`src/rtl/counter_pkg.sv`:
```
// Shared types and constants for the pushbutton-driven 2-bit counter.
package counter_pkg;

  typedef enum logic [1:0] {
    IDLE,
    PRESS_WAIT,
    HELD,
    RELEASE_WAIT
  } debounce_state_t;

  localparam int                 COUNT_W   = 2;
  localparam logic [COUNT_W-1:0] COUNT_MAX = 2'd3;

endpackage

```
`src/rtl/debounce_fsm.sv`:
```
// Two-FF synchronizer plus press/release debounce FSM; emits a single-cycle
// press pulse per accepted press.
module debounce_fsm
  import counter_pkg::*;
#(
  parameter int DEBOUNCE_CYCLES = 500000
) (
  input  logic clk,
  input  logic rst,
  input  logic btn,
  output logic press
);

  localparam int             CNT_W    = $clog2(DEBOUNCE_CYCLES + 1);
  localparam logic [CNT_W-1:0] CNT_LAST = CNT_W'(DEBOUNCE_CYCLES);
  localparam logic [CNT_W-1:0] CNT_ONE  = CNT_W'(1);

  logic            sync_meta;
  logic            sync_x;
  debounce_state_t state;
  logic [CNT_W-1:0] cnt;

  // NOTE: every register here, synchronizer flops included, is cleared by the
  // synchronous reset so a mid-debounce reset can never leak a pulse.
  always_ff @(posedge clk) begin
    if (rst) begin
      sync_meta <= 1'b0;
      sync_x    <= 1'b0;
      state     <= IDLE;
      cnt       <= '0;
      press     <= 1'b0;
    end else begin
      // NOTE: non-blocking assignments so sync_x sees last cycle's sync_meta.
      sync_meta <= btn;
      sync_x    <= sync_meta;
      press     <= 1'b0;
      unique case (state)
        IDLE: begin
          cnt <= '0;
          if (sync_x) begin
            state <= PRESS_WAIT;
            cnt   <= CNT_ONE;
          end
        end
        PRESS_WAIT: begin
          if (!sync_x) begin
            state <= IDLE;
            cnt   <= '0;
          end else if (cnt == CNT_LAST) begin
            state <= HELD;
            cnt   <= '0;
            press <= 1'b1;
          end else begin
            cnt <= cnt + CNT_ONE;
          end
        end
        HELD: begin
          if (!sync_x) begin
            state <= RELEASE_WAIT;
            cnt   <= CNT_ONE;
          end
        end
        RELEASE_WAIT: begin
          // A bounce back high returns to HELD silently: no second pulse.
          if (sync_x) begin
            state <= HELD;
            cnt   <= '0;
          end else if (cnt == CNT_LAST) begin
            state <= IDLE;
            cnt   <= '0;
          end else begin
            cnt <= cnt + CNT_ONE;
          end
        end
        default: begin
          state <= IDLE;
          cnt   <= '0;
        end
      endcase
    end
  end

endmodule

```
`src/rtl/button_counter_2bit.sv`:
```
// Modulo-4 up/down counter stepped by debounced inc/dec buttons; feeds the
// seven-segment decoder bcd input.
module button_counter_2bit
  import counter_pkg::*;
#(
  parameter int DEBOUNCE_CYCLES = 500000
) (
  input  logic               clk,
  input  logic               rst,
  input  logic               btn_inc,
  input  logic               btn_dec,
  input  logic               en,
  output logic [COUNT_W-1:0] count,
  output logic               wrap
);

  logic press_inc;
  logic press_dec;

  debounce_fsm #(.DEBOUNCE_CYCLES(DEBOUNCE_CYCLES)) u_inc (
    .clk   (clk),
    .rst   (rst),
    .btn   (btn_inc),
    .press (press_inc)
  );

  debounce_fsm #(.DEBOUNCE_CYCLES(DEBOUNCE_CYCLES)) u_dec (
    .clk   (clk),
    .rst   (rst),
    .btn   (btn_dec),
    .press (press_dec)
  );

  // Simultaneous pulses cancel; pulses while disabled are simply dropped.
  always_ff @(posedge clk) begin
    if (rst) begin
      count <= '0;
      wrap  <= 1'b0;
    end else begin
      wrap <= 1'b0;
      if (en && (press_inc != press_dec)) begin
        if (press_inc) begin
          count <= count + 2'd1;
          wrap  <= (count == COUNT_MAX);
        end else begin
          count <= count - 2'd1;
          wrap  <= (count == '0);
        end
      end
    end
  end

endmodule

```
`config.mk`:
```
export PLATFORM = ihp-sg13g2
export DESIGN_NAME = button_counter_2bit
export DESIGN_NICKNAME = d
export VERILOG_FILES = /design/src/rtl/counter_pkg.sv /design/src/rtl/debounce_fsm.sv /design/src/rtl/button_counter_2bit.sv
export SDC_FILE = /design/constraint.sdc
export NUM_CORES = 1
export LEC_CHECK = 0
export BUFFER_PORTS_ARGS = -buffer_cell sg13g2_buf_2
export CORE_ASPECT_RATIO = 1.75
export CORE_MARGIN = 24
export CORE_UTILIZATION = 30
export CTS_CLUSTER_DIAMETER = 50
export DETAILED_ROUTE_END_ITERATION = 8
export GPL_TIMING_DRIVEN = 0
export MAX_ROUTING_LAYER = Metal4
export PLACE_DENSITY_LB_ADDON = 0.05
export SLEW_MARGIN = 40
export SYNTH_ARGS = -nofsm -noshare
export SYNTH_HDL_FRONTEND = slang
export SYNTH_HIERARCHICAL = 1
export SYNTH_SLANG_ARGS = --single-unit
```
`constraint.sdc`:
```
create_clock -name clk -period 1.5 [get_ports clk]
set_clock_uncertainty 0.15 [all_clocks]
set_input_delay 0.075 -clock clk [delete_from_list [all_inputs] [get_ports clk]]
set_output_delay 0.075 -clock clk [all_outputs]
set_load 0.01 [all_outputs]
```
`ihp-sg13g2_excerpts/config.mk`:
```
# From ihp-sg13g2/config.mk (excerpt)
# The design's config.mk overrides what is set with ?=.
export DONT_USE_CELLS += \
sg13g2_lgcp_1 \
sg13g2_sighold \
sg13g2_slgcp_1 \
sg13g2_dfrbp_2
export CORE_MARGIN ?= 17.5
export PLACE_DENSITY ?= 0.65
export MIN_ROUTING_LAYER    ?= Metal2
export MAX_ROUTING_LAYER    ?= Metal5
```
`ihp-sg13g2_excerpts/tech.lef`:
```
# From ihp-sg13g2/lef/sg13g2_tech.lef (excerpt)
LAYER Metal1
  TYPE ROUTING ;
  DIRECTION HORIZONTAL ;
  PITCH 0.42 ;
  WIDTH 0.16 ;
END Metal1
LAYER Metal2
  TYPE ROUTING ;
  DIRECTION VERTICAL ;
  PITCH 0.48 ;
  WIDTH 0.20 ;
END Metal2
LAYER Metal3
  TYPE ROUTING ;
  DIRECTION HORIZONTAL ;
  PITCH 0.42 ;
  WIDTH 0.20 ;
END Metal3
LAYER Metal4
  TYPE ROUTING ;
  DIRECTION VERTICAL ;
  PITCH 0.48 ;
  WIDTH 0.20 ;
END Metal4
LAYER Metal5
  TYPE ROUTING ;
  DIRECTION HORIZONTAL ;
  PITCH 0.42 ;
  WIDTH 0.20 ;
END Metal5
# From ihp-sg13g2/lef/sg13g2_stdcell.lef (excerpt)
SITE CoreSite
  CLASS CORE ;
  SIZE 0.48 BY 3.78 ;
END CoreSite
```
`ihp-sg13g2_excerpts/setRC.tcl`:
```
# From ihp-sg13g2/setRC.tcl (excerpt)
# kohm/um and pF/um, for estimates until the routed wires are extracted.
set_layer_rc -layer Metal2 -resistance 2.53519E-03 -capacitance 1.69121E-04
set_layer_rc -layer Metal3 -resistance 1.54329E-03 -capacitance 1.82832E-04
set_layer_rc -layer Metal4 -resistance 6.31424E-04 -capacitance 1.66454E-04
set_layer_rc -layer Metal5 -resistance 6.84051E-04 -capacitance 8.57431E-05
set_wire_rc -signal -resistance 2.07259E-03 -capacitance 1.73072E-04
set_wire_rc -clock -resistance 2.48603E-03 -capacitance 1.44812E-04
```
`ihp-sg13g2_excerpts/cells.lib`:
```
/* Parts of the Liberty data used for synthesis and timing (excerpt, values as in the source). It
   holds, for a selection of cell families, the type with the most instances after synthesis of the
   first run. It also covers part of the worst setup path after synthesis of the first run. Delay
   tables are given for some arcs of that path. The other tables are samples, cut to their first
   index points. Other cells, attributes and tables are omitted. */
/* ihp-sg13g2/lib/sg13g2_stdcell_typ_1p20V_25C.lib */
library (sg13g2_stdcell_typ_1p20V_25C) {
  delay_model : table_lookup;
  capacitive_load_unit (1,pf);
  leakage_power_unit : "1pW";
  time_unit : "1ns";
  voltage_unit : "1V";
  nom_temperature : 25;
  nom_voltage : 1.2;
  operating_conditions (sg13g2_stdcell_typ_1p20V_25C) {
    process : 1;
    temperature : 25;
    voltage : 1.2;
  }
  power_lut_template (POWER_7x7ds1) {
    variable_1 : input_transition_time;
    variable_2 : total_output_net_capacitance;
  }
  lu_table_template (TIMING_DELAY_7x7ds1) {
    variable_1 : input_net_transition;
    variable_2 : total_output_net_capacitance;
  }
  power_lut_template (passive_POWER_7x1ds1) {
    variable_1 : input_transition_time;
  }
  cell (sg13g2_a21oi_1) {
    area : 9.072;
    cell_leakage_power : 114.477;
    pin (Y) {
      direction : "output";
      function : "!((A1*A2)+B1)";
      max_capacitance : 0.3;
      internal_power () {
        related_pin : "B1";
        rise_power (POWER_7x7ds1) {
          index_1 ("0.0186, 0.0966, 0.174");
          index_2 ("0.001, 0.0234, 0.039");
          values ( \
            "0.00220478, 0.00264468, 0.0026041", \
            "0.00214634, 0.00240001, 0.00244723", \
            "0.00229774, 0.00232475, 0.00238325" \
          );
        }
      }
    }
    pin (A1) {
      direction : "input";
      capacitance : 0.00301392;
    }
    pin (A2) {
      direction : "input";
      capacitance : 0.00304949;
    }
    pin (B1) {
      direction : "input";
      capacitance : 0.00287829;
    }
  }
  cell (sg13g2_dfrbpq_1) {
    area : 48.9888;
    cell_leakage_power : 510.516;
    pin (Q) {
      direction : "output";
      function : "IQ";
      max_capacitance : 0.3;
      timing () {
        related_pin : "CLK";
        timing_sense : non_unate;
        timing_type : rising_edge;
        cell_rise (TIMING_DELAY_7x7ds1) {
          index_1 ("0.0186, 0.0966, 0.174, 0.3294, 0.6408, 1.263, 2.5074");
          index_2 ("0.001, 0.0234, 0.039, 0.0648, 0.108, 0.18, 0.3");
          values ( \
            "0.156312, 0.221556, 0.264872, 0.336742, 0.456284, 0.655461, 0.98727", \
            "0.193883, 0.259702, 0.303134, 0.374646, 0.494267, 0.693571, 1.02603", \
            "0.219552, 0.28525, 0.328671, 0.400172, 0.519756, 0.718981, 1.05283", \
            "0.258003, 0.323679, 0.367198, 0.438686, 0.558207, 0.75734, 1.0894", \
            "0.313349, 0.378983, 0.422406, 0.494019, 0.613563, 0.812697, 1.14462", \
            "0.389671, 0.455303, 0.498808, 0.570266, 0.689911, 0.889149, 1.22102", \
            "0.492522, 0.55849, 0.601935, 0.673454, 0.793027, 0.992345, 1.32417" \
          );
        }
      }
    }
    pin (CLK) {
      direction : "input";
      capacitance : 0.00276968;
      internal_power () {
        rise_power (passive_POWER_7x1ds1) {
          index_1 ("0.0186, 0.0966, 0.174");
          values ( \
            "0.0110468, 0.0106605, 0.0106869" \
          );
        }
      }
    }
    pin (D) {
      direction : "input";
      capacitance : 0.00141962;
    }
    pin (RESET_B) {
      direction : "input";
      capacitance : 0.00508666;
    }
    ff (IQ,IQN) {
      clear : "RESET_B'";
      clocked_on : "CLK";
      next_state : "D";
    }
  }
  cell (sg13g2_nand3_1) {
    area : 9.072;
    pin (Y) {
      direction : "output";
      function : "!(A*B*C)";
      max_capacitance : 0.3;
      timing () {
        related_pin : "C";
        timing_sense : negative_unate;
        timing_type : combinational;
        cell_fall (TIMING_DELAY_7x7ds1) {
          index_1 ("0.0186, 0.0966, 0.174, 0.3294, 0.6408, 1.263, 2.5074");
          index_2 ("0.001, 0.0234, 0.039, 0.0648, 0.108, 0.18, 0.3");
          values ( \
            "0.0571511, 0.192513, 0.285443, 0.439264, 0.696317, 1.12471, 1.839", \
            "0.0828929, 0.223763, 0.317191, 0.471129, 0.728545, 1.15743, 1.87152", \
            "0.099889, 0.250183, 0.344842, 0.499122, 0.756678, 1.18554, 1.8998", \
            "0.123249, 0.295429, 0.395541, 0.55316, 0.811579, 1.24064, 1.95658", \
            "0.153729, 0.37037, 0.482429, 0.65214, 0.919915, 1.35218, 2.06685", \
            "0.191117, 0.4857, 0.621321, 0.817591, 1.11162, 1.56554, 2.29138", \
            "0.248953, 0.650458, 0.832689, 1.07665, 1.42319, 1.93123, 2.70611" \
          );
        }
      }
    }
    pin (A) {
      direction : "input";
      capacitance : 0.00287977;
    }
    pin (B) {
      direction : "input";
      capacitance : 0.00300949;
    }
    pin (C) {
      direction : "input";
      capacitance : 0.00297917;
    }
  }
  cell (sg13g2_nor2_1) {
    area : 7.2576;
    cell_leakage_power : 82.9235;
    pin (Y) {
      direction : "output";
      function : "!(A+B)";
      max_capacitance : 0.3;
    }
    pin (A) {
      direction : "input";
      capacitance : 0.00304068;
    }
    pin (B) {
      direction : "input";
      capacitance : 0.00291906;
    }
  }
}
```
* Word level (Yosys, flattened, before mapping)
Cells that the tools add are included.
Word-level totals: output and inout bits 3, bits in registers 51
Cells by class: add/sub/neg operators 4, reduce and logical (&&, ||, !) cells 9, equal/unequal tests 18, muxes and demuxes 30, bitwise logic cells 5
Operators with widths (number):
- 19-bit two-way mux | 8
- 19-bit one-hot mux with 4 select lines | 2
- 19-bit by 1-bit adder with 19-bit output (second input constant) | 2
- 19-bit equality test (second input constant) | 2
- 2-bit two-way mux | 13
- 2-bit one-hot mux with 4 select lines | 2
- 2-bit equality test (second input constant) | 5
- 4-bit AND reduction | 2
- 2-bit zero test | 3
- 3-bit by 1-bit != test with 1-bit output (second input constant) | 2
- 3-bit != test (second input constant) | 2
- 3-bit OR reduction | 2
- 1-bit two-way mux | 5
- 1-bit NOT | 5
- 2-bit by 1-bit equality test with 1-bit output (second input constant) | 2
- 2-bit by 1-bit != test with 1-bit output (second input constant) | 2
- 2-bit != test (second input constant) | 2
- 2-bit by 1-bit adder with 2-bit output (second input constant) | 1
- 2-bit OR reduction | 1
- 2-bit by 1-bit subtractor with 2-bit output (second input constant) | 1
- 1-bit logical AND | 1
- 1-bit != test | 1

* Depth between registers and ports, before layout
Gate-level depths: netlist of the first run.
depth after elaboration 4, depth in mapped cells 7

* Modules after synthesis
Netlist of the first run, hierarchy kept.
By module, submodules not included:
- debounce_fsm at u_inc | sequential area each 1175.7 um2, cells each 178, area an instance 2612.5 um2, times used 1
- debounce_fsm at u_dec | sequential area each 1175.7 um2, cells each 165, area an instance 2525.4 um2, times used 1
- button_counter_2bit | sequential area each 147.0 um2, cells each 21, area an instance 328.3 um2, times used 1

* Worst setup path after synthesis of the first run
No wires, ideal clock.
path kind register to register, start register u_dec.cnt[3], end register u_dec.cnt[18], cell stages (with the launch flop) 7, arrival time 1037 ps, data required time 1227 ps, setup time 123 ps, path slack 191 ps, path buffers 1, cell sequence dfrbpq_1 -> nand4_1 -> nor4_2 -> buf_8 -> nand3_1 -> o21ai_1 -> o21ai_1
On the way: longest elaborated chain between the ends 4, elaborated cells between the ends (all ways) 6, classes of those cells add/sub: 1; eq/ne: 1; mux: 4
Ends and longest elaborated chain:
- start: declaration | line debounce_fsm.sv:21 | logic [CNT_W-1:0] cnt;
- start signal: assignment | line debounce_fsm.sv:54 | cnt <= cnt + CNT_ONE;
- start signal: assignment | line debounce_fsm.sv:72 | cnt <= cnt + CNT_ONE;
- 19-bit by 1-bit adder with 19-bit output or 19-bit equality test (tied branches)
- 19-bit two-way mux (*) | line debounce_fsm.sv:49, debounce_fsm.sv:68
- 19-bit two-way mux (on tied branches) | line debounce_fsm.sv:65, debounce_fsm.sv:46
- 19-bit one-hot mux with 4 select lines (*) | line debounce_fsm.sv:37 | unique case (state)
Mark *: on every way between the ends. The rest lies on a longest branch, timed or not. A chain may end at the register's enable or synchronous reset.

* Worst setup path in the final report of the first run
start register u_dec.cnt[0], end register u_dec.cnt[17]
Same word-level chain as after synthesis.

* The excerpt's cells in the synthesized netlist of the first run
Instances and area:
- dfrbpq_1 | number 51, total area 2498.4 um2
- a21oi_1 | number 32, total area 290.3 um2
- nor2_1 | number 31, total area 225.0 um2
- nand3_1 | number 20, total area 181.4 um2
- types not in the excerpt (28) | number 230, total area 2271.1 um2
- all cells | number 364, total area 5466.3 um2

* Slew, load and delay along the worst setup path after synthesis of the first run
No wires, ideal clock.
Start of the path: path kind register to register, launch clock arrival 0.0000 ns
Arc by arc:
- dfrbpq_1 | arc CLK to Q, edges rise to rise, input transition 0.0000 ns, fanout 7, output load 0.0195 pF, arc delay 0.2012 ns
- nand4_1 | arc A to Y, edges rise to fall, input transition 0.0882 ns, fanout 5, output load 0.0180 pF, arc delay 0.2216 ns
- nor4_2 | arc A to Y, edges fall to rise, input transition 0.2311 ns, fanout 2, output load 0.0113 pF, arc delay 0.2251 ns
- buf_8 | arc A to X, edges rise to rise, input transition 0.1643 ns, fanout 10, output load 0.0311 pF, arc delay 0.1274 ns
- nand3_1 | arc C to Y, edges rise to fall, input transition 0.0355 ns, fanout 2, output load 0.0063 pF, arc delay 0.0949 ns
- o21ai_1 | arc A1 to Y, edges fall to rise, input transition 0.0815 ns, fanout 1, output load 0.0035 pF, arc delay 0.1079 ns
- o21ai_1 | arc A2 to Y, edges rise to fall, input transition 0.0768 ns, fanout 1, output load 0.0014 pF, arc delay 0.0586 ns
At the end point: arrival time 1.0368 ns, data required time 1.2275 ns, path slack 0.1907 ns

==> metrics.cfg, run 1 <==
[clock_network]
clk_pin_slew_ns=0.03
clock_sinks=51
clock_latency_ns=0.18
htreeDepth=3
clk_path_buf_depth=2
cts_buffers=9
cts_tree=done
cts_root_buffer=buf_8

[sta]
worstMarginPinSlew_ns=0.338
drv_fanout=0
rsz0062_at_grt=yes
setup-violations-final=0
slew_headroom_pct=86.5
min_period_over_period_pct=97.4
fmax_ghz=0.684
final-hold-violation-count=0
whs_ns=0.0225
maxSlewViolCount=0
period_needed_ns=1.46

[worst_setup_path]
crit_slowest_cell=nor4_2
path_class=register to register
worstSetupEndpointType=register
critPathLaunchType=register
crit_top_cell=buf_8
crit_chain=buf_8, nand4_1, nor4_2, buf_8, buf_16, nand3_1, buf_1, a21oi_1, nor2_1
path_max_fanout=7
cp_data_required_time_ns=1.42
cp_data_arrival_time_ns=1.38
max_stage_delay_ns=0.26

[power_and_ir_drop]
power_leakage_nw=710
ir_drop_mv=4.60
cellPowerDensity_mw_per_mm2=415
total_power_mw=2.73

[worst_hold_path]
hold_class=input port to register

[synthesis]
netlist_area_mm2=0.00547
yosysWarnings=5
avgSynthCellArea_um2=15.0
synth_commonest_cells=dfrbpq_1, a21oi_1, nor2_1
synth_area_leaders=dfrbpq_1, a21oi_1, o21ai_1
synthCells=364
synth-seq-cells=51
yosysUniqueCellTypes=32
yosysTopAreaCellShare_pct=45.7
yosysSeqAreaShare_pct=45.7
yosysMostFrequentCell=dfrbpq_1
synth_flop_cell=dfrbpq_1
synth_top_cell_by_area=dfrbpq_1

[global_route]
grt_max_degree=9
grt_pass1_wl_um=17600
grt_overflow=0
grt_pass1_vias=2652
antenna_found_initial=0
globalRouteTotalUtil_pct=6.55

[layout]
areaGrowthSynthToFinish_pct=20.4
final_cells=472
fillCellCount=1177
drive_gt1_share_pct=11.0
nets=474
diodes=0

[placed_design]
port_buffers=7
gp_congestion=0.522
dpl.cell_count=432
dp_hpwl_um=8840

[route]
ant_nets=0
dr.first_iter.drc_count=167
via_per_inst=6.08
drc=0
wl_um=11400
wl_per_cell_um=24.1
dr.pass1.iters=4
vias=2871

[floorplan]
die_h_um=227
rows=46
io_pins=8
n_tap_cell=0
dieArea_mm2=0.0340
die_width_um=150
core_mm2=0.0177
initial_core_util_pct=30.9

[job]
drv_cap=0

[run_status]
outcome=finished, final reports clean

## registers in the layout, summed over array words and instances, names as in the netlist, 2 cells and up
register,cells
count,2
u_dec/cnt,19
u_dec/state,2
u_inc/cnt,19
u_inc/state,2
## cell families (layout without fill, tap and decap cells)
logic type | Yosys count | count (layout) | share of synthesized area (%)
buf+inv | 36 | 96 | 5.21
simple gates | 191 | 191 | 33.2
xor+xnor | 4 | 4 | 1.06
mux | 5 | 5 | 1.66
other cells | 3 | 51 | 0.398
flops | 51 | 51 | 45.7
compound gates | 74 | 74 | 12.7
## final timing paths
check,start,end,slack [ns],cells after the start
setup / recovery,u_dec/cnt[0],u_dec/cnt[17],0.04,9
hold / removal,rst,u_dec/cnt[4],0.02,3
setup reg to reg,u_dec/cnt[0],u_dec/cnt[17],0.04,9
hold reg to reg,u_dec/sync_meta,u_dec/sync_x,0.11,1
## worst max-delay path, delay by kind of cell (launching register included)
family	cells	cell delay, ns
AO/OA/AOI/OAI	1	0.08
buffers and inverters	4	0.39
flip-flops	1	0.19
AND/OR/NAND/NOR	4	0.56
## layout make-up
| cell class | count | area [um^2] | area share [%] |
|---|---|---|---|
| buffer | 11 | 151 | 2.29 |
| clock buffer | 9 | 212 | 3.23 |
| clock inverter | 5 | 27.2 | 0.414 |
| inverter | 23 | 127 | 1.93 |
| multi-input combinational | 274 | 2700 | 41.0 |
| sequential | 51 | 2510 | 38.1 |
| tie | 51 | 370 | 5.62 |
| timing repair buffer | 48 | 486 | 7.39 |
## layer usage
metal	GRT usage, %	routed length [um]	vias to the layer above	part of all wire, %
Metal1	-	-	1503	-
Metal2	14.8	7330	1270	64
Metal3	5.03	3390	98	30
Metal4	0.226	646	0	5.7
Metal5	-	0	-	0
## power by group
group	switching [mW]	internal, mW
Sequential	0.00472	1.85
Combinational	0.0410	0.0252
Clock	0.357	0.452
Total	0.403	2.33
## placed cells by master (no fill, tap or decap), drive strengths merged, types with 20 or more instances in the layout
| master | n |
|---|---|
| dfrbpq | 51 |
| buf | 64 |
| tiehi | 51 |
| a21oi | 32 |
| o21ai | 28 |
| nor2 | 31 |
| nand3 | 20 |
| inv | 28 |
| nand2 | 27 |
## what timing repair did
| item | CTS | global route |
|---|---|---|
| hold buffers | 4 | 0 |
| hold endpoints to repair | 3 | 0 |
| setup buffers | 9 | 15 |
| pin swaps | 8 | 10 |
| endpoints found under the setup margin | 23 | 25 |
| resized for setup | 14 | 14 |
## through the flow
stage | setup WS, ns | cell area [um^2] | setup TNS [ns] | util (%)
6_report | 0.0384 | 6580 | 0 | 37.2
5_1_grt | -0.0465 | 6580 | -0.0732 | 37.2
4_1_cts | 0.00691 | 6420 | 0 | 36.3
3_5_place_dp | -0.270 | 5970 | -2.58 | 33.8
3_3_place_gp | -0.0467 | 5880 | -0.193 | 33.2
2_1_floorplan | 0.191 | 5820 | 0 | -
Note: power is estimated with default switching activity, not from simulation.
==> run 2: changes to the inputs <==
--- a/config.mk
+++ b/config.mk
@@ -15,3 +15,2 @@
 export MAX_ROUTING_LAYER = Metal4
-export PLACE_DENSITY_LB_ADDON = 0.05
 export SLEW_MARGIN = 40
==> constraint.sdc (replaced) <==
create_clock -name clk -period 1.5 [get_ports clk]
set_clock_uncertainty 0.15 [all_clocks]
set_input_delay 0.3 -clock clk [delete_from_list [all_inputs] [get_ports clk]]
set_output_delay 0.3 -clock clk [all_outputs]
set_load 0.01 [all_outputs]
==> metrics.cfg, run 2 (synthesized netlist as in run 1, its figures left out) <==
[global_route]
grt_overflow=0
antenna_found_initial=0
globalRouteTotalUtil_pct=5.74
grt_pass1_wl_um=16300
grt_max_degree=9
grt_pass1_vias=2636

[layout]
final_cells=462
diodes=0
areaGrowthSynthToFinish_pct=17.8
final_cell_mix=tiehi, dfrbpq_1, a21oi_1
reg_top3=u_dec/cnt: 19 flops, u_inc/cnt: 19 flops
drive_gt1_share_pct=11.3
finish.utilization_pct=36.4
nets=464
final_common_cell=tiehi

[clock_network]
clk_path_buf_depth=2
htreeDepth=3
clk_pin_slew_ns=0.03
cts_tree=done
clock_latency_ns=0.17
cts_hold_buf=0
clock_sinks=51
cts_root_buffer=buf_8
cts_buffers=9

[power_and_ir_drop]
p_sw_share_pct=14.5
clkPwrFrac_pct=29.6
p_int_mw=2.32
sequentialPowerShare_pct=68.3
cellPowerDensity_mw_per_mm2=422
ir_drop_mv=2.03
power_leakage_nw=720
combPwrFrac_pct=2.2
p_sw_uw=394

[run_status]
outcome=finished, final reports clean

[worst_setup_path]
path_class=register to register
critPathLaunchType=register
crit_start=u_dec/cnt[0]
path_max_fanout=8
cp_data_arrival_time_ns=1.35
worstSetupEndpointType=register
cp_data_required_time_ns=1.41
worstReg2RegStart=u_dec/cnt[0]

[floorplan]
rows=46
dieArea_mm2=0.0340
n_tap_cell=0
io_pins=8
die_h_um=227
die_width_um=150
core_mm2=0.0177
initial_core_util_pct=30.9

[job]
drv_cap=0

[route]
dr.first_iter.drc_count=226
vias=2870
ant_nets=0
drc=0
dr.pass1.iters=5
wl_um=10000
wl_per_cell_um=21.7
routed-wl-metal3_um=3250
metal2_length_um=5940
routed-wl-metal4_um=837
via_per_inst=6.21

[sta]
min_period_over_period_pct=96.0
layout_setup_ws_ns=0.0598
drv_fanout=0
final-hold-violation-count=0
slew_headroom_pct=88.8
setup-violations-final=0
fmax_ghz=0.694
maxSlewViolCount=0
worstMarginPinSlew_ns=0.280
period_needed_ns=1.44

[placed_design]
dpl.cell_count=432
dp_hpwl_um=7620
dp_slack_ns=-0.329
port_buffers=7
gp_congestion=0.525

[worst_hold_path]
hp-start=u_dec/sync_meta
hold_class=register to register

[run 2: cell type report]
cell class | count | area, um^2
fill | 1159 | 11300
multi-input combinational | 274 | 2710
sequential | 51 | 2510
tie | 51 | 370
timing repair buffer | 37 | 332
clock buffer | 9 | 212
buffer | 12 | 158
inverter | 23 | 127
clock inverter | 5 | 27.2
[run 2: power groups by stage]
stage / logic (mW) / clock network [mW] / registers [mW]
final: 0.0592 / 0.803 / 1.85
after global routing: 0.0673 / 0.878 / 1.85
after CTS: 0.0560 / 0.831 / 1.85
after detailed placement: 0.0549 / 0 / 1.87
after global placement: 0.0487 / 0 / 1.87
after floorplan: 0.0377 / 0 / 1.87
[run 2: path summary, 6_finish.rpt]
path | slack [ns] | depth (start not counted) | endpoint
hold / removal | 0.11 | 1 | u_dec/sync_x
hold reg to reg | 0.11 | 1 | u_dec/sync_x
setup / recovery | 0.06 | 9 | u_dec/cnt[17]
setup reg to reg | 0.06 | 9 | u_dec/cnt[17]
[run 2: metrics by stage]
step / total power, mW / hold slack, ns / instance area, um^2 / TNS [ns]
finish: 2.72 / 0.113 / 6440 / 0
global route: 2.80 / 0.112 / 6440 / -0.0163
CTS: 2.74 / 0.115 / 6310 / 0
detailed placement: 1.93 / 0.107 / 5970 / -3.71
global placement: 1.92 / 0.102 / 5880 / -0.304
floorplan: 1.91 / 0.0964 / 5820 / 0
[run 2: per-layer routing]
layer / part of all wire [%] / vias to the layer above / track usage (%)
Metal4: 8.3 / 0 / 0.319
Metal1: - / 1485 / -
Metal3: 32 / 132 / 4.75
Metal2: 59 / 1253 / 12.4
Metal5: 0 / - / -
[run 2: what timing repair did]
action / in CTS / in global routing
pin swaps: 3 / 9
cloned: 0 / 0
setup buffers: 6 / 11
resized for setup: 12 / 14
setup endpoints to repair: 19 / 20
endpoints found under the hold margin: 0 / 0
[run 2: worst max-delay path: stages (launching register included)]
cell and delay, ns:
dfrbpq_2 0.20, buf_8 0.09, nand4_1 0.13, nor4_2 0.22, buf_8 0.12, buf_4 0.10
nand3_1 0.11, buf_1 0.09, a21oi_1 0.08, nor2_1 0.04
==> run 3: changes to the inputs <==
Settings changed: CORE_ASPECT_RATIO 1.75 to not set.
==> metrics.cfg, run 3 (synthesized netlist as in run 1, its figures left out) <==
[run_status]
outcome=finished, final reports clean

[global_route]
grt_overflow=0
metal3_usage_pct=6.13
grt_use_metal4_pct=0
grt_max_degree=9
grt_pass1_vias=2658
globalRouteTotalUtil_pct=5.28
antenna_found_initial=0
grt_pass1_wl_um=15500
metal2_usage_pct=9.46
grt.busiest_layer=Metal2

[worst_setup_path]
cp_data_required_time_ns=1.47
crit_chain=buf_8, nand4_1, nor4_2, buf_2, buf_8, buf_16, nand3_1, o21ai_1, o21ai_1
crit_family=simple AND/OR/NAND/NOR gates
cp_data_arrival_time_ns=1.43
path_class=register to register
crit_slowest_cell=dfrbpq_2
critPathLaunchType=register
max_stage_delay_ns=0.20
worstSetupEndpointType=register
path_buf_inv=4
path_max_fanout=6

[route]
vias=2843
ant_nets=0
via_per_inst=6.04
dr.first_iter.drc_count=145
drc=0
wl_per_cell_um=20.5
dr.pass1.iters=4
wl_um=9660

[sta]
finalSetupTns_ns=0
final-hold-violation-count=0
drv_fanout=0
rsz0062_at_grt=yes
fmax_ghz=0.687
setup-violations-final=0
worstMarginPinSlew_ns=0.265
maxSlewViolCount=0
period_needed_ns=1.46
slew_headroom_pct=89.4
min_period_over_period_pct=97.1

[power_and_ir_drop]
sequentialPowerShare_pct=75.4
p_sw_uw=353
ir_drop_mv=1.63
clkPwrFrac_pct=22.2
power_leakage_nw=732
cellPowerDensity_mw_per_mm2=378
p_int_mw=2.09
p_sw_share_pct=14.4
combPwrFrac_pct=2.4

[clock_network]
cts_buffers=9
cts_tree=done
cts_root_buffer=buf_4
clk_pin_slew_ns=0.05
htreeDepth=3
clk_path_buf_depth=2
clock_sinks=51
clock_latency_ns=0.24
cts_hold_buf=0

[layout]
drive_gt1_share_pct=11.7
final_common_cell=tiehi
reg_top3=u_dec/cnt: 19 flops, u_inc/cnt: 19 flops
regArea_mm2=0.00251
nets=473
areaGrowthSynthToFinish_pct=18.3
final_cell_mix=tiehi, dfrbpq_1, buf_1
fillCellCount=1160
diodes=0
multi_input_area_mm2=0.00272
finish.utilization_pct=36.2

[placed_design]
dp_hpwl_um=6850
port_buffers=7
gp_congestion=0.580

[floorplan]
rows=35
n_tap_cell=0
dieArea_mm2=0.0335
core_mm2=0.0178
initial_core_util_pct=30.6
die_h_um=183
die_width_um=183
io_pins=8

[job]
drv_cap=0

[worst_hold_path]
hold_class=input port to register

-- run 3: layout make-up --
type | count | share of cell area [%]
Multi-Input combinational cell | 274 | 42.0
Clock inverter | 5 | 0.421
Timing Repair Buffer | 45 | 6.54
Inverter | 23 | 1.96
Sequential cell | 51 | 38.7
Tie cell | 51 | 5.72
Clock buffer | 9 | 2.02
Buffer | 13 | 2.58
-- run 3: worst paths after layout --
check,start,end,slack [ns],cells past startpoint
setup / recovery,u_dec/cnt[0],u_dec/cnt[18],0.04,9
hold / removal,btn_dec,u_dec/sync_meta,0.06,2
setup reg to reg,u_dec/cnt[0],u_dec/cnt[18],0.04,9
hold reg to reg,u_inc/sync_meta,u_inc/sync_x,0.12,1
-- run 3: what timing repair did --
item                       4_1_cts  5_1_grt
setup endpoints to repair       17       21
pin swaps                        2       13
hold endpoints to repair         0        0
gates resized for setup          9       21
setup buffers                    8       17
-- run 3: stage by stage --
| stage | hold WS (ns) | cell area (um^2) | worst slack, ns | power (mW) | instances |
|---|---|---|---|---|---|
| 4_1_cts | 0.0514 | 6230 | 0.0191 | 2.47 | 454 |
| 2_1_floorplan | 0.0964 | 5820 | 0.191 | 1.91 | 412 |
| 3_3_place_gp | 0.101 | 5880 | -0.113 | 1.92 | 419 |
| 5_1_grt | 0.0331 | 6470 | -0.0346 | 2.52 | 471 |
| 6_report | 0.0601 | 6470 | 0.0439 | 2.45 | 471 |
| 3_5_place_dp | 0.106 | 5970 | -0.366 | 1.93 | 432 |
-- run 3: worst reg2reg max path: cells and delay by family, from the launching register on --
kind | cells | stage delay [ns]
and+or+nand+nor | 3 | 0.46
buffers and inverters | 4 | 0.32
DFF | 1 | 0.20
AOI/OAI and AO/OA | 2 | 0.20
-- run 3: power by group through the flow --
| stage | sequential (mW) | combinational [mW] | clock [mW] |
|---|---|---|---|
| after floorplan | 1.87 | 0.0377 | 0 |
| after global placement | 1.87 | 0.0484 | 0 |
| after detailed placement | 1.87 | 0.0536 | 0 |
| after CTS | 1.84 | 0.0540 | 0.570 |
| after global routing | 1.84 | 0.0668 | 0.615 |
| final | 1.85 | 0.0580 | 0.543 |
-- run 3: layer usage --
| metal | wire [um] | vias up |
|---|---|---|
| Metal5 | 0 | - |
| Metal4 | 278 | 0 |
| Metal1 | - | 1506 |
| Metal2 | 5060 | 1276 |
| Metal3 | 4320 | 61 |
